### src/rtl/ps2_key_pkg.sv
`default_nettype none
// ============================================================================
// Module   : ps2_key_pkg
// Brief    : Shared constants, state encodings and helpers for the PS/2 key
//            decoder (byte codes, init/decode FSM states, default key map).
// Revision : 1.0  initial release
// ============================================================================
package ps2_key_pkg;

  // Host command and keyboard response bytes
  localparam logic [7:0] PS2_CMD_ENABLE = 8'hF4;
  localparam logic [7:0] PS2_ACK        = 8'hFA;
  localparam logic [7:0] PS2_BREAK      = 8'hF0;
  localparam logic [7:0] PS2_EXT        = 8'hE0;
  localparam logic [7:0] PS2_BAT        = 8'hAA;
  localparam logic [7:0] PS2_ECHO       = 8'hEE;
  localparam logic [7:0] PS2_RESEND     = 8'hFE;
  localparam logic [7:0] PS2_PAUSE      = 8'hE1;

  // Default key map, key i at [9*i+8:9*i], bit 8 marks an E0-extended code.
  // key0 left=E0 6B, key1 right=E0 74, key2 rotate=E0 75, key3 down=E0 72,
  // key4 drop=29
  localparam logic [44:0] PS2_DEFAULT_KEY_CODES =
      {9'h029, 9'h172, 9'h175, 9'h174, 9'h16B};

  // State encodings
  localparam int INIT_STATE_W = 3;
  localparam int DEC_STATE_W  = 2;

  typedef enum logic [INIT_STATE_W-1:0] {
    INIT_IDLE     = 3'd0,
    INIT_SEND     = 3'd1,
    INIT_WAIT_TX  = 3'd2,
    INIT_WAIT_ACK = 3'd3,
    INIT_READY    = 3'd4,
    INIT_ERR      = 3'd5
  } init_state_e;

  typedef enum logic [DEC_STATE_W-1:0] {
    D_IDLE    = 2'd0,
    D_EXT     = 2'd1,
    D_BRK     = 2'd2,
    D_EXT_BRK = 2'd3
  } dec_state_e;

  // Keyboard status/response bytes that carry no key information
  function automatic logic ps2_is_status(input logic [7:0] b);
    return (b == PS2_ACK) || (b == PS2_BAT) || (b == PS2_ECHO) ||
           (b == PS2_RESEND) || (b == PS2_PAUSE);
  endfunction

endpackage
`default_nettype wire

### src/rtl/ps2_key_repeat.sv
`default_nettype none
// ============================================================================
// Module   : ps2_key_repeat
// Brief    : Per-key typematic generator. Counts cycles while a key is held
//            and emits repeat ticks at REPEAT_DELAY, then every REPEAT_PERIOD.
//            Only built when PS2_KEY_REPEAT_EN is defined.
// Revision : 1.0  initial release
// ============================================================================
`ifdef PS2_KEY_REPEAT_EN
module ps2_key_repeat #(
  parameter int REPEAT_DELAY  = 25_000_000,
  parameter int REPEAT_PERIOD = 5_000_000
) (
  input  logic clk,
  input  logic rst,
  input  logic held,
  input  logic make,
  output logic repeat_tick
);

  localparam logic [24:0] c_delay = 25'(REPEAT_DELAY);
  localparam logic [24:0] c_wrap  = 25'(REPEAT_DELAY + REPEAT_PERIOD);

  logic [24:0] cnt_q, cnt_d;

  // Counter restarts on make; after the first repeat it folds back so the
  // DELAY+PERIOD point recurs every PERIOD cycles. Saturates at all-ones.
  always_comb begin
    cnt_d = cnt_q;
    if (make || !held) begin
      cnt_d = '0;
    end else if (cnt_q == c_wrap) begin
      cnt_d = c_delay + 25'd1;
    end else if (cnt_q != '1) begin
      cnt_d = cnt_q + 25'd1;
    end
  end

  // Counter register
  always_ff @(posedge clk) begin
    if (rst) cnt_q <= '0;
    else     cnt_q <= cnt_d;
  end

  assign repeat_tick = held && ((cnt_q == c_delay) || (cnt_q == c_wrap));

endmodule
`endif
`default_nettype wire

### src/rtl/ps2_key_decoder.sv
`default_nettype none
// ============================================================================
// Module   : ps2_key_decoder
// Brief    : PS/2 keyboard front end. Enables the keyboard (F4 / FA ack with
//            retry and timeout) then decodes set-2 make/break/extended codes
//            into held/press/release per configured key.
//            Optional typematic repeat: define PS2_KEY_REPEAT_EN.
// Revision : 1.0  initial release
// ============================================================================
module ps2_key_decoder
  import ps2_key_pkg::*;
#(
  parameter int                    NUM_KEYS      = 5,
  parameter logic [NUM_KEYS*9-1:0] KEY_CODES     = (NUM_KEYS*9)'(PS2_DEFAULT_KEY_CODES),
  parameter int                    ACK_TIMEOUT   = 2_000_000,
  parameter int                    MAX_RETRIES   = 3,
  parameter int                    REPEAT_DELAY  = 25_000_000,
  parameter int                    REPEAT_PERIOD = 5_000_000
) (
  input  logic                clk,
  input  logic                rst,
  input  logic                ps2_rx_en,
  input  logic                rx_valid,
  input  logic [7:0]          rx_data,
  input  logic                tx_done,
  output logic                tx_stb,
  output logic [7:0]          tx_data,
  output logic                init_done,
  output logic                init_err,
  output logic [NUM_KEYS-1:0] key_held,
  output logic [NUM_KEYS-1:0] key_press,
  output logic [NUM_KEYS-1:0] key_release
);

  localparam int TW = (ACK_TIMEOUT < 2) ? 1 : $clog2(ACK_TIMEOUT + 1);
  localparam int RW = (MAX_RETRIES < 1) ? 1 : $clog2(MAX_RETRIES + 1);

  init_state_e         init_state_q, init_state_d;
  logic [RW-1:0]       retry_q, retry_d;
  logic [TW-1:0]       timer_q, timer_d;
  logic                tx_stb_q, tx_stb_d;
  logic [7:0]          tx_data_q, tx_data_d;
  logic                init_done_q, init_done_d;
  logic                init_err_q, init_err_d;

  dec_state_e          dec_state_q, dec_state_d;
  logic [NUM_KEYS-1:0] key_held_q, key_held_d;
  logic [NUM_KEYS-1:0] key_press_q, key_press_d;
  logic [NUM_KEYS-1:0] key_release_q, key_release_d;

  // Keyboard enable handshake: send F4, wait for FA, resend on error/timeout
  always_comb begin
    init_state_d = init_state_q;
    retry_d      = retry_q;
    timer_d      = '0;
    case (init_state_q)
      INIT_IDLE:    if (ps2_rx_en) init_state_d = INIT_SEND;
      INIT_SEND:    init_state_d = INIT_WAIT_TX;
      INIT_WAIT_TX: if (tx_done) init_state_d = INIT_WAIT_ACK;
      INIT_WAIT_ACK: begin
        timer_d = timer_q + 1'b1;
        if (rx_valid && (rx_data == PS2_ACK)) begin
          init_state_d = INIT_READY;
        end else if (rx_valid || (timer_q == TW'(ACK_TIMEOUT - 1))) begin
          if (retry_q < RW'(MAX_RETRIES)) begin
            retry_d      = retry_q + 1'b1;
            init_state_d = INIT_SEND;
          end else begin
            init_state_d = INIT_ERR;
          end
        end
      end
      default: ;
    endcase
    tx_stb_d    = (init_state_d == INIT_SEND);
    tx_data_d   = tx_stb_d ? PS2_CMD_ENABLE : tx_data_q;
    init_done_d = (init_state_d == INIT_READY);
    init_err_d  = (init_state_d == INIT_ERR);
  end

  logic       resolve;
  logic       is_break;
  logic [8:0] code;

  // Scan-code prefix tracking and per-key held/press/release update
  always_comb begin
    dec_state_d   = dec_state_q;
    key_held_d    = key_held_q;
    key_press_d   = '0;
    key_release_d = '0;
    resolve       = 1'b0;
    is_break      = 1'b0;
    code          = {1'b0, rx_data};
    if (init_done_q && rx_valid) begin
      case (dec_state_q)
        D_IDLE: begin
          if (rx_data == PS2_EXT)        dec_state_d = D_EXT;
          else if (rx_data == PS2_BREAK) dec_state_d = D_BRK;
          else if (!ps2_is_status(rx_data)) resolve = 1'b1;
        end
        D_EXT: begin
          if (rx_data == PS2_BREAK) begin
            dec_state_d = D_EXT_BRK;
          end else begin
            resolve     = 1'b1;
            code        = {1'b1, rx_data};
            dec_state_d = D_IDLE;
          end
        end
        D_BRK: begin
          resolve     = 1'b1;
          is_break    = 1'b1;
          dec_state_d = D_IDLE;
        end
        default: begin
          resolve     = 1'b1;
          is_break    = 1'b1;
          code        = {1'b1, rx_data};
          dec_state_d = D_IDLE;
        end
      endcase
    end
    for (int i = 0; i < NUM_KEYS; i++) begin
      if (resolve && (code == KEY_CODES[9*i +: 9])) begin
        if (is_break) begin
          if (key_held_q[i]) begin
            key_held_d[i]    = 1'b0;
            key_release_d[i] = 1'b1;
          end
        end else if (!key_held_q[i]) begin
          key_held_d[i]  = 1'b1;
          key_press_d[i] = 1'b1;
        end
      end
    end
  end

  // State and registered outputs
  always_ff @(posedge clk) begin
    if (rst) begin
      init_state_q  <= INIT_IDLE;
      retry_q       <= '0;
      timer_q       <= '0;
      tx_stb_q      <= 1'b0;
      tx_data_q     <= 8'h00;
      init_done_q   <= 1'b0;
      init_err_q    <= 1'b0;
      dec_state_q   <= D_IDLE;
      key_held_q    <= '0;
      key_press_q   <= '0;
      key_release_q <= '0;
    end else begin
      init_state_q  <= init_state_d;
      retry_q       <= retry_d;
      timer_q       <= timer_d;
      tx_stb_q      <= tx_stb_d;
      tx_data_q     <= tx_data_d;
      init_done_q   <= init_done_d;
      init_err_q    <= init_err_d;
      dec_state_q   <= dec_state_d;
      key_held_q    <= key_held_d;
      key_press_q   <= key_press_d;
      key_release_q <= key_release_d;
    end
  end

  assign tx_stb      = tx_stb_q;
  assign tx_data     = tx_data_q;
  assign init_done   = init_done_q;
  assign init_err    = init_err_q;
  assign key_held    = key_held_q;
  assign key_release = key_release_q;

`ifdef PS2_KEY_REPEAT_EN
  logic [NUM_KEYS-1:0] rep_tick;

  for (genvar gi = 0; gi < NUM_KEYS; gi++) begin : g_repeat
    ps2_key_repeat #(
      .REPEAT_DELAY  (REPEAT_DELAY),
      .REPEAT_PERIOD (REPEAT_PERIOD)
    ) u_repeat (
      .clk         (clk),
      .rst         (rst),
      .held        (key_held_q[gi]),
      .make        (key_press_d[gi]),
      .repeat_tick (rep_tick[gi])
    );
  end : g_repeat

  assign key_press = key_press_q | rep_tick;
`else
  logic unused_repeat_params;
  assign unused_repeat_params = ^{REPEAT_DELAY[0], REPEAT_PERIOD[0]};
  assign key_press = key_press_q;
`endif

endmodule
`default_nettype wire

### config.mk
export PLATFORM = asap7
export DESIGN_NAME = ps2_key_decoder
export DESIGN_NICKNAME = d
export VERILOG_FILES = /design/src/rtl/ps2_key_pkg.sv /design/src/rtl/ps2_key_repeat.sv /design/src/rtl/ps2_key_decoder.sv
export SDC_FILE = /design/constraint.sdc
export NUM_CORES = 1
export LEC_CHECK = 0
export ABC_AREA = 0
export ABC_CLOCK_PERIOD_IN_PS = 330
export BUFFER_PORTS_ARGS = -buffer_cell BUFx2_ASAP7_75t_R
export CAP_MARGIN = 20
export CORE_ASPECT_RATIO = 0.5
export CORE_MARGIN = 1
export CORE_UTILIZATION = 52
export CORNER = BC
export DETAILED_ROUTE_END_ITERATION = 8
export GPL_TIMING_DRIVEN = 0
export PLACE_DENSITY_LB_ADDON = 0.15
export SETUP_SLACK_MARGIN = 2.0
export SLEW_MARGIN = 10
export SYNTH_ARGS = -nofsm -noshare
export SYNTH_HDL_FRONTEND = slang
export SYNTH_SLANG_ARGS = --single-unit
### constraint.sdc
# times in ps, capacitances in fF
create_clock -name clk -period 330 [get_ports clk]
set_clock_uncertainty 15 [all_clocks]
set_input_delay 33 -clock clk [delete_from_list [all_inputs] [get_ports clk]]
set_output_delay 33 -clock clk [all_outputs]
set_load 0.5 [all_outputs]
### asap7_excerpts/config.mk
# Excerpt of asap7/config.mk
# A value set with ?= is a default, which the design's own settings replace.
export DONT_USE_CELLS          = *x1p*_ASAP7* *xp*_ASAP7*
export DONT_USE_CELLS          += SDF* ICG*
export IO_PLACER_H             ?= M4
export IO_PLACER_V             ?= M5
export MIN_ROUTING_LAYER       ?= M2
export MIN_CLK_ROUTING_LAYER   ?= M4
export MAX_ROUTING_LAYER       ?= M7
### asap7_excerpts/tech.lef
# Excerpt of asap7/lef/asap7_tech_1x_201209.lef
LAYER M1
  TYPE ROUTING ;
  DIRECTION VERTICAL ;
  PITCH 0.036 ;
  WIDTH 0.018 ;
END M1
LAYER M2
  TYPE ROUTING ;
  DIRECTION HORIZONTAL ;
  WIDTH 0.018 ;
  PITCH 0.045 0.036 ;
END M2
LAYER M3
  TYPE ROUTING ;
  DIRECTION VERTICAL ;
  PITCH 0.036 ;
  WIDTH 0.018 ;
END M3
LAYER M4
  TYPE ROUTING ;
  DIRECTION HORIZONTAL ;
  PITCH 0.048 ;
  WIDTH 0.024 ;
END M4
LAYER M5
  TYPE ROUTING ;
  DIRECTION VERTICAL ;
  PITCH 0.048 ;
  WIDTH 0.024 ;
END M5
LAYER M6
  TYPE ROUTING ;
  DIRECTION HORIZONTAL ;
  PITCH 0.064 ;
  WIDTH 0.032 ;
END M6
LAYER M7
  TYPE ROUTING ;
  DIRECTION VERTICAL ;
  PITCH 0.064 ;
  WIDTH 0.032 ;
  TYPE ROUTING ;
  DIRECTION VERTICAL ;
END M7
# Excerpt of asap7/lef/asap7sc7p5t_28_R_1x_220121a.lef
SITE asap7sc7p5t
  CLASS CORE ;
  SIZE 0.054 BY 0.270 ;
END asap7sc7p5t
### asap7_excerpts/setRC.tcl
# Excerpt of asap7/setRC.tcl
# kohm/um and fF/um, for estimates until the routed wires are extracted.
set_layer_rc -layer M2 -resistance 4.62311E-02 -capacitance 1.84542E-01
set_layer_rc -layer M3 -resistance 3.63251E-02 -capacitance 1.53955E-01
set_layer_rc -layer M4 -resistance 2.03083E-02 -capacitance 1.89434E-01
set_layer_rc -layer M5 -resistance 1.93005E-02 -capacitance 1.71593E-01
set_layer_rc -layer M6 -resistance 1.18619E-02 -capacitance 1.76146E-01
set_layer_rc -layer M7 -resistance 1.25311E-02 -capacitance 1.47030E-01
set_wire_rc -signal -resistance 3.23151E-02 -capacitance 1.73323E-01
set_wire_rc -clock -resistance 5.13971E-02 -capacitance 1.44549E-01
### asap7_excerpts/cells.lib
/* Parts of the Liberty data used for synthesis and timing (excerpt, values as in the source).
   Cells: for some kinds of gate, the type with the most instances after synthesis (run 1). Some
   cells of the worst setup path after layout (run 1) are included. Delay tables are given for some
   arcs of that path, cut to the rows and columns near its slews and loads. All files have the units
   and conditions of the first. Other cells, attributes and tables are omitted. */
/* asap7/lib/NLDM/asap7sc7p5t_INVBUF_RVT_FF_nldm_220122.lib.gz */
library (asap7sc7p5t_INVBUF_RVT_FF_nldm_211120) {
  delay_model : table_lookup;
  capacitive_load_unit (1,ff);
  leakage_power_unit : "1pW";
  time_unit : "1ps";
  voltage_unit : "1V";
  input_threshold_pct_fall : 50;
  input_threshold_pct_rise : 50;
  nom_temperature : 0;
  nom_voltage : 0.77;
  output_threshold_pct_fall : 50;
  output_threshold_pct_rise : 50;
  slew_lower_threshold_pct_fall : 10;
  slew_lower_threshold_pct_rise : 10;
  slew_upper_threshold_pct_fall : 90;
  slew_upper_threshold_pct_rise : 90;
  operating_conditions (PVT_0P77V_0C) {
    process : 1;
    temperature : 0;
    voltage : 0.77;
  }
  cell (INVx1_ASAP7_75t_R) {
    area : 0.04374;
    leakage_power () {
      value : 32.6162;
    }
    pin (Y) {
      direction : output;
      function : "!A";
    }
    pin (A) {
      direction : input;
      capacitance : 0.683716;
    }
  }
}
/* asap7/lib/NLDM/asap7sc7p5t_SIMPLE_RVT_FF_nldm_211120.lib.gz */
library (asap7sc7p5t_SIMPLE_RVT_FF_nldm_250407) {
  lu_table_template (delay_template_7x7) {
    variable_1 : input_net_transition;
    variable_2 : total_output_net_capacitance;
  }
  cell (AND2x4_ASAP7_75t_R) {
    area : 0.1458;
    pin (Y) {
      direction : output;
      function : "(A * B)";
      timing () {
        related_pin : "B";
        timing_sense : positive_unate;
        timing_type : combinational;
        cell_rise (delay_template_7x7) {
          index_1 ("5, 10, 20");
          index_2 ("2.88, 5.76, 11.52");
          values ( \
            "14.0492, 16.5452, 20.8609", \
            "15.5063, 17.9984, 22.314", \
            "18.0845, 20.5913, 24.9055" \
          );
        }
      }
    }
    pin (A) {
      direction : input;
      capacitance : 1.12829;
    }
    pin (B) {
      direction : input;
      capacitance : 1.0873;
    }
  }
  cell (AND3x1_ASAP7_75t_R) {
    area : 0.08748;
    cell_leakage_power : 64.4823;
    leakage_power () {
      value : 64.4823;
    }
    pin (Y) {
      direction : output;
      function : "(A * B * C)";
    }
    pin (A) {
      direction : input;
      capacitance : 0.653322;
    }
    pin (B) {
      direction : input;
      capacitance : 0.612447;
    }
    pin (C) {
      direction : input;
      capacitance : 0.645417;
    }
  }
  cell (OR3x1_ASAP7_75t_R) {
    area : 0.08748;
    pin (Y) {
      direction : output;
      function : "(A) + (B) + (C)";
      timing () {
        related_pin : "B";
        timing_sense : positive_unate;
        timing_type : combinational;
        cell_fall (delay_template_7x7) {
          index_1 ("10, 20, 40");
          index_2 ("1.44, 2.88, 5.76");
          values ( \
            "22.8326, 27.0857, 34.4821", \
            "25.0305, 29.2927, 36.6892", \
            "28.6273, 33.0291, 40.5594" \
          );
        }
      }
    }
    pin (A) {
      direction : input;
      capacitance : 0.653695;
    }
    pin (B) {
      direction : input;
      capacitance : 0.613187;
    }
    pin (C) {
      direction : input;
      capacitance : 0.646268;
    }
  }
  cell (XOR2x2_ASAP7_75t_R) {
    area : 0.16038;
    pin (Y) {
      direction : output;
      function : "(A * !B) + (!A * B)";
      timing () {
        related_pin : "B";
        timing_sense : non_unate;
        timing_type : combinational;
        cell_rise (delay_template_7x7) {
          index_1 ("10, 20, 40");
          index_2 ("1.44, 2.88, 5.76");
          values ( \
            "25.3921, 28.0178, 32.4869", \
            "28.3523, 30.9757, 35.4471", \
            "32.7811, 35.3928, 39.8584" \
          );
        }
      }
    }
    pin (A) {
      direction : input;
      capacitance : 0.995826;
    }
    pin (B) {
      direction : input;
      capacitance : 1.08174;
    }
  }
}
/* asap7/lib/NLDM/asap7sc7p5t_SEQ_RVT_FF_nldm_220123.lib */
library (asap7sc7p5t_SEQ_RVT_FF_nldm_220123) {
  lu_table_template (delay_template_7x7) {
    variable_1 : input_net_transition;
    variable_2 : total_output_net_capacitance;
  }
  cell (DFFHQNx1_ASAP7_75t_R) {
    area : 0.2916;
    leakage_power () {
      value : 150.698;
    }
    pin (QN) {
      direction : output;
      function : "IQN";
      timing () {
        related_pin : "CLK";
        timing_sense : non_unate;
        timing_type : rising_edge;
        cell_fall (delay_template_7x7) {
          index_1 ("10, 20, 40");
          index_2 ("2.88, 5.76");
          values ( \
            "43.095, 51.954", \
            "45.8049, 54.6668", \
            "49.7248, 58.5865" \
          );
        }
      }
    }
    pin (CLK) {
      direction : input;
      capacitance : 0.52201;
    }
    pin (D) {
      direction : input;
      capacitance : 0.62135;
    }
    ff (IQN,IQNN) {
      clocked_on : "CLK";
      next_state : "!D";
    }
  }
}
# ---- Word-level counts from Yosys, hierarchy flattened
# Cells that the tools add are included.
dict set report word_totals {
  inputBits 13
  output_inout_bits 26
  register_bits 47
}
dict set report op_classes {
  reduce_logical 29
  magnitude_cmp 1
  bitwise_logic 8
  addsub 2
  mux 32
  eq_ne 22
}
# cell count
set op_table {}
lappend op_table {{$eq A8 B8 Y1 const B} 7}
lappend op_table {{$eq A9 B9 Y1 const B} 4}
lappend op_table {{$reduce_or A3 Y1} 10}
lappend op_table {{$add A21 B1 Y21 const B} 1}
lappend op_table {{$eq A21 B21 Y1 const B} 1}
lappend op_table {{$mux W1} 18}
lappend op_table {{$mux W9} 2}
lappend op_table {{$pmux W9 S2} 1}
lappend op_table {{$mux W3} 5}
lappend op_table {{$pmux W3 S4} 1}
lappend op_table {{$eq A9 B6 Y1 const B} 1}
lappend op_table {{$not A1 Y1} 8}
lappend op_table {{$logic_and A1 B1 Y1} 7}
lappend op_table {{$eq A3 B1 Y1 const B} 2}
lappend op_table {{$eq A3 B2 Y1 const B} 2}
lappend op_table {{$eq A3 B3 Y1 const B} 2}
lappend op_table {{$mux W2} 3}
lappend op_table {{$reduce_or A2 Y1} 3}
lappend op_table {{$logic_or A1 B1 Y1} 5}
lappend op_table {{$pmux W2 S2} 1}
lappend op_table {{$reduce_and A4 Y1} 1}
lappend op_table {{$logic_not A3 Y1} 1}
lappend op_table {{$ne A3 B3 Y1 const B} 1}
lappend op_table {{$add A2 B1 Y2 const B} 1}
lappend op_table {{6 further kinds} 6}

# ---- Longest topological paths before layout
# Gate-level depths: netlist (run 1).
dict set report logic_depth {
  word_depth 13
  mapped_depth 6
}

# ---- Least setup slack after synthesis (run 1)
# OpenSTA, ideal clock, no wires.
dict set report synth_path {
  kind {flip-flop to flip-flop}
  from {reg timer_q[0]}
  to {reg timer_q[18]}
  arrival_ps 212.0
  stages_incl_launch_ff 7
  path_buffers 1
  path_slack_ps 88.1
  t_required_ps 300.1
  setup_ps 14.9
  cell_sequence {DFFHQNx1 OR5x1 BUFx3 OR5x2 OR3x1 XOR2x2 AND2x4}
}
dict set report synth_via {
  elab_chain_cells 1
}
# element line_no
set synth_rtl {}
lappend synth_rtl {{start: declaration} ps2_key_decoder.sv:40} ;# logic [TW-1:0] timer_q, timer_d;
lappend synth_rtl {{start signal: assignment} ps2_key_decoder.sv:155} ;# timer_q <= timer_d;
lappend synth_rtl {{$add A21 B1 Y21} ps2_key_decoder.sv:61} ;# timer_d = timer_q + 1'b1;
# No other way between the ends.
# A chain may end at the register's enable or synchronous reset.

# ---- Worst setup path after layout (run 1)
# Ends and elaborated chain as after synthesis.

# ---- Cells and area after synthesis (run 1), for the excerpt's cell types
# cell count area_um2
set synth_cells_by_type {}
lappend synth_cells_by_type {DFFHQNx1 47 13.705}
lappend synth_cells_by_type {INVx1 39 1.706}
lappend synth_cells_by_type {AND3x1 28 2.449}
lappend synth_cells_by_type {OR3x1 10 0.875}
lappend synth_cells_by_type {XOR2x2 5 0.802}
lappend synth_cells_by_type {AND2x4 1 0.146}
lappend synth_cells_by_type {{types not in the excerpt (24)} 113 11.577}
lappend synth_cells_by_type {{all cells} 243 31.260}

# ---- Slew, load and delay along the final worst setup path (run 1)
# Loads are pin plus wire capacitance. Wire resistance can move a delay away from a plain table lookup.
dict set report layout_launch {
  kind {flip-flop to flip-flop}
  launch_clk_at_ps 43.9
}
# cell pins edges wire_delay_in_ps input_transition_ps load_cap_fF arc_delay_ps
set layout_path_arcs {}
lappend layout_path_arcs {DFFHQNx1 CLK->QN rise->fall 0.0 21.4 4.43 50.7}
lappend layout_path_arcs {OR5x1 E->Y fall->fall 0.3 33.7 0.78 35.7}
lappend layout_path_arcs {BUFx3 A->Y fall->fall 0.1 11.6 6.18 18.5}
lappend layout_path_arcs {OR5x2 C->Y fall->fall 0.9 14.5 5.73 47.7}
lappend layout_path_arcs {OR3x1 B->Y fall->fall 0.5 26.2 3.01 30.7}
lappend layout_path_arcs {XOR2x2 B->Y fall->rise 0.2 20.3 1.13 27.8}
lappend layout_path_arcs {AND2x4 B->Y rise->rise 0.1 8.4 0.66 13.1}
dict set report layout_capture {
  arrival_ps 270.2
  t_required_ps 351.5
  path_slack_ps 81.3
}

==> results of run 1 <==
-- worst min path at each step --
| stage | startpoint | slack (ps) | endpoint |
|---|---|---|---|
| 5_1_grt | rx_data[4] | 5 | dec_state_q[1]$_SDFFE_PP0P_ |
| 4_1_cts | rx_data[4] | 5 | dec_state_q[1]$_SDFFE_PP0P_ |
| 3_5_place_dp | retry_q[1]$_SDFFE_PP0P_ | 22 | retry_q[1]$_SDFFE_PP0P_ |
| 2_1_floorplan | retry_q[1]$_SDFFE_PP0P_ | 20 | retry_q[1]$_SDFFE_PP0P_ |
| 3_3_place_gp | retry_q[1]$_SDFFE_PP0P_ | 21 | retry_q[1]$_SDFFE_PP0P_ |
| 6_report | rx_data[4] | 6 | dec_state_q[1]$_SDFFE_PP0P_ |
-- sequential cells by signal, summed over array words and instances, names as in the netlist, 2 cells and up --
| signal | flops |
|---|---|
| init_state_q | 3 |
| retry_q | 2 |
| key_press | 5 |
| key_release | 5 |
| dec_state_q | 2 |
| timer_q | 21 |
| key_held | 5 |
-- cells in the mapped netlist (2+ instances only) --
library cell  instances
DFFHQNx1             47
INVx1                39
AND3x1               28
NAND2x1              15
BUFx2                12
AND2x2               10
AND4x1               10
NOR2x1               10
OR3x1                10
AO21x1                8
AND5x1                7
OR2x2                 6
OR4x1                 6
NOR3x1                5
OAI21x1               5
XOR2x2                5
AOI21x1               3
AND3x2                2
AO31x2                2
AO32x1                2
OA21x2                2
-- logic make-up (layout without fill, tap and decap cells) --
| logic type | Yosys count | count (layout) |
|---|---|---|
| compound gates | 24 | 24 |
| xor+xnor | 6 | 6 |
| buf+inv | 52 | 95 |
| flops | 47 | 47 |
| other cells | 1 | 3 |
| simple gates | 113 | 113 |
-- worst register-to-register path: cells and delay by family, from the launching register on --
| family | cells | stage delay (ps) |
|---|---|---|
| XOR/XNOR | 1 | 28 |
| AND/OR/NAND/NOR | 4 | 129 |
| buffers and inverters | 1 | 19 |
| flip-flops | 1 | 51 |
-- metal layers --
| metal | vias up | share of wire [%] |
|---|---|---|
| M3 | 106 | 47 |
| M5 | 0 | 4.0 |
| M4 | 29 | 9.2 |
| M2 | 1099 | 40 |
| M1 | 898 | - |
| M6 | 0 | 0 |
| M7 | - | 0 |
-- cell usage in the layout, fill, tap and decap left out, types with 7 or more instances in the layout --
master,instances
AO21x1,8
BUFx2,47
AND5x1,7
AND3x1,28
AND4x1,10
NOR2x1,10
NAND2x1,15
INVx1,39
OR3x1,10
DFFHQNx1,47
AND2x2,10
-- area by class of cell --
cell class              count  share of cell area, %
multi-input cells         143                   40.9
flip-flops and latches     47                   37.8
repair buffers             35                   7.04
inverters                  39                   4.71
clock buffers               8                   3.26
well taps                  40                   3.22
plain buffers              13                   2.65
tie cells                   3                  0.362
-- timing repair --
action                    in CTS  in global routing
hold endpoints to repair       1                  0
gates resized for setup        0                  0
hold buffers                   1                  0
-- power by group through the flow --
stage	logic, mW	registers, mW	clock network [mW]
after global placement	0.0322	0.227	0
after CTS	0.0329	0.219	0.164
after global routing	0.0346	0.219	0.169
after floorplan	0.0209	0.227	0
after detailed placement	0.0325	0.227	0
final	0.0328	0.219	0.162
-- stage by stage --
step	util, %	power, mW	instances	cell area (um^2)
6_report	61.5	0.414	328	36.2
5_1_grt	61.5	0.422	328	36.2
4_1_cts	61.5	0.415	328	36.2
3_5_place_dp	59.4	0.260	319	35.0
3_3_place_gp	59.4	0.259	319	35.0
2_1_floorplan	-	0.248	245	31.3
==> key figures, run 1 <==
Floorplanning
  – Initial Util: 53.1%
  – Die height: 7.48 um
  – Die Span X: 13.0 um
  – Row count: 20
  – IO Pins: 39
  – Die footprint: 97.0 um^2
  – Core Box Area: 58.9 um^2

Worst setup path
  – Crit Path Category: flop to flop
  – Worst R2R End: timer_q[18]$_SDFF_PP0_
  – Worst Reg-to-Reg Cells: 6
  – RR Startpoint: timer_q[0]$_SDFF_PP0_
  – Critical path fanouts, max: 7
  – Critical path depth: 6
  – Arrival time at the worst endpoint: 270 ps
  – CP startpoint: timer_q[0]$_SDFF_PP0_
  – End point of the critical path: timer_q[18]$_SDFF_PP0_
  – Critical Path Max Stage Delay: 51 ps
  – Critical path capture point type: flop
  – Register-to-register setup slack: 81 ps
  – Cells along the critical path: OR5x1, BUFx3, OR5x2, OR3x1, XOR2x2, AND2x4
  – Critical Path RT: 352 ps
  – Worst setup SP type: flop
  – Critical path's top delay family: simple AND/OR/NAND/NOR gates
  – Worst path slowest cell: DFFHQNx1
  – Worst path bufs/invs: 1

Global routing
  – Largest net degree at the start of global routing: 15
  – Total grt overflow: 0
  – GR Util M3: 13.0%
  – Grt M2 use: 14.2%
  – First-pass GRT wire length: 843 um
  – GRT M4 Usage: 2.75%
  – Gr usage total: 6.58%
  – Vias in the first global route: 2040
  – Most Used Layer, Global Route: M2

Layout
  – Ant. Diodes: 0
  – Flip-flop and latch area: 13.7 um^2
  – Synth-to-layout area growth: 15.9%
  – Share of cells above drive strength 1: 30.2%
  – NumNets Final: 300
  – Area of the multi-input gates: 14.8 um^2
  – Number of fill cells: 335

Place
  – Hpwl dp: 387 um
  – Place WS: 80.3 ps
  – IO buf count: 34
  – Routability Congestion: 0.531

Clock tree
  – Latest clock arrival within the worst-skew pair: 44 ps
  – Htree depth: 2
  – CTS tree: done
  – Num CTS Buffers: 5
  – CTS clk-pin slew, worst paths: 21 ps
  – # clock sinks: 47
  – Clock tree buffer depth: 2
  – Setup Buffers After CTS: 0
  – CTS root buffer: BUFx4

Timing
  – Setup TNS: 0 ps
  – Final slew viol count: 0
  – Slew margin rel.: 82.3%
  – Final Hold Vio Count: 0
  – Final Cycle Share: 75.4%
  – Final Critical Period: 249 ps
  – Fmax achieved: 4.02 GHz
  – Unrepaired setup endpoints after global routing: no
  – # setup viols final: 0
  – Worst hold slack: 6.02 ps
  – Fin worst setup slack: 81.3 ps
  – Measured slew at the worst slew-check pin: 56.6 ps

Yosys
  – XOR/XNOR share of the synthesized area: 3.08%
  – Netlist cell types: 30
  – Main flop type after synthesis: DFFHQNx1
  – Syn avg cell area: 0.129 um^2
  – Largest family of logic cells by synthesized area: simple AND/OR/NAND/NOR gates
  – Simple-gate share of the synthesized area: 34.9%
  – Synth area leader: DFFHQNx1
  – Top-area cell type share of the netlist area: 43.8%
  – Post-synthesis sequential area ratio: 43.8%
  – Syn Inst Count: 243
  – Area of the mapped netlist: 31.3 um^2
  – Flops & latches, synth: 47
  – Ys Warns: 1
  – Synth area leaders: DFFHQNx1 44%, AND3x1 7.8%, INVx1 5.5%, NAND2x1 4.2%, AND4x1 3.3%
  – Post-synthesis adder-cell area fraction: 0%
  – Post-synth ARST share: 0%
  – Post-synthesis compound-gate area fraction: 9.47%

Pwr
  – Worst ir drop on vdd: 0.00605 V
  – NetSw: 0.0894 mW
  – Comb pwr share: 7.9%
  – Sequential share of power: 52.8%
  – Leakage: 21.7 nW
  – Sw Ratio: 21.6%
  – Cell internal pwr: 0.324 mW
  – Clock network fraction of total power: 39.2%
  – P per Cell Area: 11400 mW/mm^2

Min path
  – Hold Crit Class: input port to flop
  – Hold Path Depth: 3

Routing
  – DR WL M3: 236 um
  – Final wirelength: 502 um
  – # DRC: 0
  – WL per Instance: 1.53 um
  – Drt pass-1 iters: 4
  – Via count: 2132
  – Vias per cell: 6.50
  – Antenna-violating nets left: 0
  – WL M2: 199 um
  – DRT iter0 DRCs: 36
  – Routed wl M4: 46 um

Run status
  – Status: finished clean

Job
  – MaxCap Viol Count: 0
Power figures use the tool's default switching activity.
==> inputs of run 2 (changes only) <==
--- a/config.mk
+++ b/config.mk
@@ -6,7 +6,7 @@
 export NUM_CORES = 1
 export LEC_CHECK = 0
 export ABC_AREA = 0
-export ABC_CLOCK_PERIOD_IN_PS = 330
+export ABC_CLOCK_PERIOD_IN_PS = 230
 export BUFFER_PORTS_ARGS = -buffer_cell BUFx2_ASAP7_75t_R
 export CAP_MARGIN = 20
 export CORE_ASPECT_RATIO = 0.5
==> constraint.sdc (replaced) <==
# times in ps, capacitances in fF
create_clock -name clk -period 230 [get_ports clk]
set_clock_uncertainty 15 [all_clocks]
set_input_delay 23 -clock clk [delete_from_list [all_inputs] [get_ports clk]]
set_output_delay 23 -clock clk [all_outputs]
set_load 0.5 [all_outputs]
==> run 2 against run 1 <==
  * Die area stayed put
  * Cell area is 0.48% higher
  * First-iteration DRC count is 5.6% lower
  * Combinational power is 47% higher
  * Worst setup slack worse by 75 ps
  * Maximum frequency is 11% higher
  * Total power is 25% higher
  * The flow now finishes with violations (hold timing)
  * Core utilization is 0.30 points higher
  * Sequential share of layout area is 0.14 points lower
  * Sequential power is 43% higher
  * Cell count is 2.1% higher
  * Clock-buffer cell count is 2 lower
==> key figures, run 2 (same netlist as run 1, synthesis figures left out) <==
Clock tree
  – Htree depth: 2 (unchanged)
  – CTS root buffer: BUFx4
  – Num CTS Buffers: 5 (unchanged)
  – Clock tree buffer depth: 2 (unchanged)
  – # clock sinks: 47 (unchanged)
  – CTS tree: done
  – Latest clock arrival within the worst-skew pair: 43 ps (about the same)
  – CTS clk-pin slew, worst paths: 19 ps (-2 ps)

Global routing
  – Grt M2 use: 13.5% (-0.72 points)
  – GR Util M3: 13.5% (+0.51 points)
  – Largest net degree at the start of global routing: 14 (-1)
  – First-pass GRT wire length: 841 um (-0.24%)
  – Most Used Layer, Global Route: M3
  – Total grt overflow: 0 (unchanged)
  – Vias in the first global route: 2063 (+1.1%)
  – GRT M4 Usage: 3.00% (+0.25 points)
  – Gr usage total: 6.50% (-0.081 points)

Floorplanning
  – IO Pins: 39 (unchanged)
  – Die Span X: 13.0 um (unchanged)
  – Die footprint: 97.0 um^2 (unchanged)
  – Core Box Area: 58.9 um^2 (unchanged)
  – Initial Util: 53.1% (unchanged)
  – Die height: 7.48 um (unchanged)
  – Row count: 20 (unchanged)

Worst setup path
  – Worst path slowest cell: DFFHQNx2
  – Critical Path Max Stage Delay: 53 ps (+3 ps)
  – Crit-path most repeated cell: OR3x1
  – Critical path capture point type: flop
  – Worst Reg-to-Reg Cells: 5 (-1)
  – Critical Path RT: 250 ps (-101 ps)
  – Crit Path Category: flop to flop
  – Cells along the critical path: OR3x1, OR5x2, OR3x1, XOR2x2, AND2x4
  – Critical path fanouts, max: 6 (-1)
  – Worst setup SP type: flop
  – Arrival time at the worst endpoint: 244 ps (-26 ps)

Routing
  – Vias per cell: 6.36 (-2.2%)
  – DRT iter0 DRCs: 34 (-5.6%)
  – Via count: 2129 (-0.14%)
  – Final wirelength: 503 um (+0.20%)
  – WL per Instance: 1.50 um (-1.9%)
  – # DRC: 0 (unchanged)
  – Antenna-violating nets left: 0 (unchanged)
  – Drt pass-1 iters: 3 (-1)

Run status
  – Failing checks: hold timing
  – Status: finished with violations

Timing
  – Final Cycle Share: 97.4% (+22 points)
  – Fmax achieved: 4.46 GHz (+11%)
  – # setup viols final: 0 (unchanged)
  – Final Critical Period: 224 ps (-24.7 ps)
  – Setup TNS: 0 ps (unchanged)
  – Measured slew at the worst slew-check pin: 55.4 ps (-1.28 ps)
  – Worst hold slack: -0.277 ps (-6.30 ps)
  – Slew margin rel.: 82.7% (+0.40 points)
  – Final slew viol count: 0 (unchanged)
  – Final Hold Vio Count: 1 (+1)
  – Unrepaired setup endpoints after global routing: no

Layout
  – Max reg flops: 21 (unchanged)
  – Share of cells above drive strength 1: 32.2% (+2.0 points)
  – Final non-filler cell area: 36.4 um^2 (+0.48%)
  – Ant. Diodes: 0 (unchanged)
  – Most frequent cells in the layout: 49 x BUFx2, 46 x DFFHQNx1, 39 x INVx1
  – Synth-to-layout area growth: 16.5%
  – Commonest non-fill, non-tap cell in the layout: BUFx2
  – NumNets Final: 308 (+2.7%)
  – Number of fill cells: 314 (-6.3%)
  – Biggest register: timer_q
  – Final Non-Filler Cells: 335 (+2.1%)

Place
  – Placed cells: 319 (unchanged)
  – Routability Congestion: 0.519 (-2.1%)
  – DP Area: 35.0 um^2 (unchanged)
  – Hpwl dp: 392 um (+1.3%)
  – IO buf count: 34 (unchanged)

Min path
  – Hold Crit Class: input port to flop
  – Hold Path Depth: 3 (unchanged)

Pwr
  – Worst ir drop on vdd: 0.00622 V (+2.9%)
  – Overall Power: 0.517 mW (+25%)
  – P per Cell Area: 14200 mW/mm^2 (+24%)
  – Leakage: 22.2 nW (+2.7%)

Job
  – MaxCap Viol Count: 0 (unchanged)
[run 2: cell count changes in the layout (fill, tap and decap cells not counted)]
cell	delta
DFFHQNx2	+1
BUFx4f	-2
BUFx3	+7
INVx3	+1
DFFHQNx1	-1
BUFx2	+2
BUFx24	-1
[run 2: final cells by class]
| type | instances | area, um^2 | share of cell area, % |
|---|---|---|---|
| Sequential cell | 47 | 13.7 | 37.7 |
| Buffer | 12 | 0.889 | 2.44 |
| Clock inverter | 1 | 0.0729 | 0.200 |
| Tap cell | 40 | 1.17 | 3.20 |
| Clock buffer | 6 | 0.583 | 1.60 |
| Inverter | 39 | 1.71 | 4.68 |
| Multi-Input combinational cell | 143 | 14.8 | 40.8 |
| Timing Repair Buffer | 44 | 3.31 | 9.09 |
| Tie cell | 3 | 0.131 | 0.360 |
[run 2: timing repair]
item | CTS | global route
hold endpoints to repair | 7 | 0
hold buffers | 3 | 0
gates resized for setup | 0 | 2
setup endpoints to repair | 4 | 1
pin swaps | 2 | 4
setup buffers | 7 | 0
[run 2: critical path, delay by kind of cell (launching register included)]
family	cells	cell delay (ps)
simple gates	4	119
flops	1	53
xor+xnor	1	28
[run 2: through the flow]
step / hold slack (ps) / util, % / setup WS (ps)
floorplan: 20.4 / - / -6.85
global placement: 21.4 / 59.4 / -13.9
detailed placement: 21.4 / 59.4 / -14.4
CTS: 0.267 / 61.9 / 4.82
global route: 0.00911 / 61.8 / 2.29
finish: -0.277 / 61.8 / 6.02
[run 2: worst paths after layout]
kind | from | to | slack (ps)
hold / removal | rst | retry_q[1]$_SDFFE_PP0P_ | -0.3
setup / recovery | timer_q[9]$_SDFF_PP0_ | timer_q[18]$_SDFF_PP0_ | 6
hold reg to reg | retry_q[1]$_SDFFE_PP0P_ | retry_q[1]$_SDFFE_PP0P_ | 21
setup reg to reg | timer_q[9]$_SDFF_PP0_ | timer_q[18]$_SDFF_PP0_ | 6
[run 2: per-layer routing]
metal | part of all wire (%) | wire length, um
M6 | 0 | 0
M4 | 8.3 | 42
M5 | 2.8 | 14
M7 | 0 | 0
M2 | 39 | 196
M3 | 50 | 249
[run 2: report_power, final]
group | internal [mW] | switching (mW)
Combinational | 0.0239 | 0.0243
Sequential | 0.312 | 0.00218
Clock | 0.0604 | 0.0945
Total | 0.396 | 0.121
==> inputs of run 3 (changes only) <==
--- a/config.mk
+++ b/config.mk
@@ -16,8 +16,8 @@
 export DETAILED_ROUTE_END_ITERATION = 8
 export GPL_TIMING_DRIVEN = 0
 export PLACE_DENSITY_LB_ADDON = 0.15
+export REMOVE_ABC_BUFFERS = 1
 export SETUP_SLACK_MARGIN = 2.0
-export SLEW_MARGIN = 10
 export SYNTH_ARGS = -nofsm -noshare
 export SYNTH_HDL_FRONTEND = slang
 export SYNTH_SLANG_ARGS = --single-unit
==> run 3 against run 2 <==
  * The run now ends clean
  * Cell area is essentially flat
  * Maximum frequency grew 0.32%
  * Register-to-register slack is essentially flat
  * Critical path depth is the same
  * Worst setup slack gained 0.71 ps
  * Combinational power shrank 11%
  * First-iteration DRC count shrank 5.9%
  * Core utilization is essentially flat
  * Cell count shrank 0.60%
  * Sequential power is essentially flat
  * Global-route usage shrank 0.12 points
  * Critical path type unchanged
  * Largest power group unchanged
  * Highest routed layer unchanged
==> key figures, run 3 (same netlist as run 1, synthesis figures left out) <==
Clock tree
  – Num CTS Buffers: 5 (unchanged)
  – CTS root buffer: BUFx4
  – Clock tree buffer depth: 2 (unchanged)
  – Htree depth: 2 (unchanged)
  – CTS clk-pin slew, worst paths: 21 ps (+2 ps)
  – Latest clock arrival within the worst-skew pair: 44 ps (about the same)
  – CTS tree: done
  – # clock sinks: 47 (unchanged)

Worst setup path
  – Cells along the critical path: OR5x2, OR5x2, OR3x1, XOR2x2, AND2x4
  – Arrival time at the worst endpoint: 245 ps (about the same)
  – Critical Path Max Stage Delay: 45 ps (-8 ps)
  – Crit Path Category: flop to flop
  – Critical path capture point type: flop
  – Critical Path RT: 251 ps (about the same)
  – Critical path's top delay family: simple AND/OR/NAND/NOR gates
  – Worst path bufs/invs: 0 (unchanged)
  – Critical path fanouts, max: 7 (+1)
  – Worst path slowest cell: OR5x2
  – Crit-path most repeated cell: OR5x2
  – Worst setup SP type: flop

Routing
  – Final wirelength: 494 um (-1.8%)
  – Vias per cell: 6.33 (-0.39%)
  – DRT iter0 DRCs: 32 (-5.9%)
  – Drt pass-1 iters: 3 (unchanged)
  – WL per Instance: 1.48 um (-1.2%)
  – Via count: 2108 (-0.99%)
  – Antenna-violating nets left: 0 (unchanged)
  – # DRC: 0 (unchanged)

Floorplanning
  – Die height: 7.48 um (unchanged)
  – IO Pins: 39 (unchanged)
  – Die footprint: 97.0 um^2 (unchanged)
  – Initial Util: 53.1% (unchanged)
  – Die Span X: 13.0 um (unchanged)
  – Core Box Area: 58.9 um^2 (unchanged)
  – Row count: 20 (unchanged)

Global routing
  – First-pass GRT wire length: 823 um (-2.1%)
  – Vias in the first global route: 1988 (-3.6%)
  – Largest net degree at the start of global routing: 22 (+8)
  – Total grt overflow: 0 (unchanged)
  – Gr usage total: 6.38% (-0.12 points)

Layout
  – Number of fill cells: 308 (-1.9%)
  – Final core occ: 61.9% (about the same)
  – Ant. Diodes: 0 (unchanged)
  – Biggest register: timer_q
  – NumNets Final: 305 (-0.97%)
  – Share of cells above drive strength 1: 32.8% (+0.56 points)
  – Most frequent cells in the layout: 44 x DFFHQNx1, 42 x BUFx2, 39 x INVx1
  – Commonest non-fill, non-tap cell in the layout: DFFHQNx1
  – Synth-to-layout area growth: 16.6% (about the same)
  – Max reg flops: 21 (unchanged)

Pwr
  – P per Cell Area: 14700 mW/mm^2 (+3.3%)
  – Worst ir drop on vdd: 0.00582 V (-6.5%)
  – Sw Ratio: 25.0% (+1.6 points)
  – Leakage: 22.6 nW (+1.4%)
  – Cell internal pwr: 0.400 mW (+1.1%)
  – Clock network fraction of total power: 33.4% (+3.4 points)
  – Sequential share of power: 58.6% (-2.1 points)
  – NetSw: 0.134 mW (+11%)
  – Comb pwr share: 8.0% (-1.3 points)

Timing
  – Unrepaired setup endpoints after global routing: no
  – Final Critical Period: 223 ps (-0.713 ps)
  – Final Hold Vio Count: 0 (-1)
  – Setup TNS: 0 ps (unchanged)
  – Final slew viol count: 0 (unchanged)
  – Fmax achieved: 4.48 GHz (+0.32%)
  – Measured slew at the worst slew-check pin: 115 ps (+60.1 ps)
  – Slew margin rel.: 63.9% (-19 points)
  – Final Cycle Share: 97.1% (-0.31 points)
  – # setup viols final: 0 (unchanged)

Place
  – Hpwl dp: 360 um (-8.3%)
  – Routability Congestion: 0.526 (+1.3%)
  – IO buf count: 35 (+2.9%)

Min path
  – Hold Crit Class: input port to flop

Job
  – MaxCap Viol Count: 0 (unchanged)

Run status
  – Status: finished clean
[run 3: worst paths after layout]
check                          start                 endpoint  slack [ps]  depth (start not counted)
max            timer_q[4]$_SDFF_PP0_   timer_q[18]$_SDFF_PP0_           7                          5
min                       rx_data[0]  key_press[2]$_SDFF_PP0_           1                          3
max reg2reg    timer_q[4]$_SDFF_PP0_   timer_q[18]$_SDFF_PP0_           7                          5
min reg2reg  retry_q[1]$_SDFFE_PP0P_  retry_q[1]$_SDFFE_PP0P_          21                          1
[run 3: what timing repair did]
action | in CTS | in global routing
gates resized for setup | 3 | 1
hold buffers | 7 | 0
endpoints found under the setup margin | 6 | 1
hold endpoints to repair | 11 | 0
pin swaps | 1 | 1
setup buffers | 3 | 8
[run 3: layer usage]
metal	vias up	routed length [um]	global-route usage [%]	part of all wire, %
M1	908	-	-	-
M2	1099	194	13.2	39
M3	75	242	12.7	49
M4	26	37	3.00	7.5
M5	0	19	2.50	3.8
M6	0	0	0	0
M7	-	0	0	0
[run 3: worst min-delay path, stage by stage]
cell and delay [ps]:
BUFx2 14, AND5x1 21, AND3x1 15
[run 3: per-stage QoR]
stage | setup slack (ps) | area [um^2] | cells | hold slack [ps] | power, mW
floorplan | -14.4 | 30.4 | 232 | 2.73 | 0.348
CTS | 2.97 | 35.7 | 325 | 0.208 | 0.536
finish | 6.73 | 36.5 | 333 | 1.13 | 0.534
global placement | -23.7 | 34.1 | 307 | 21.3 | 0.366
global route | 2.95 | 36.5 | 333 | 1.25 | 0.546
detailed placement | -23.9 | 34.1 | 307 | 21.6 | 0.366
[run 3: cell type report]
class	count	area (um^2)	area share (%)
multi-input cells	143	14.9	40.8
well taps	40	1.17	3.20
tie cells	3	0.131	0.360
clock buffers	6	0.627	1.72
inverters	39	1.71	4.68
flip-flops and latches	47	13.7	37.7
repair buffers	53	4.02	11.0
clock inverters	2	0.190	0.520
[run 3: power groups by stage]
stage | clock network [mW] | registers, mW | logic [mW]
2_1_floorplan | 0 | 0.326 | 0.0221
3_3_place_gp | 0 | 0.326 | 0.0399
3_5_place_dp | 0 | 0.326 | 0.0402
4_1_cts | 0.180 | 0.313 | 0.0429
5_1_grt | 0.188 | 0.313 | 0.0449
6_report | 0.178 | 0.313 | 0.0427
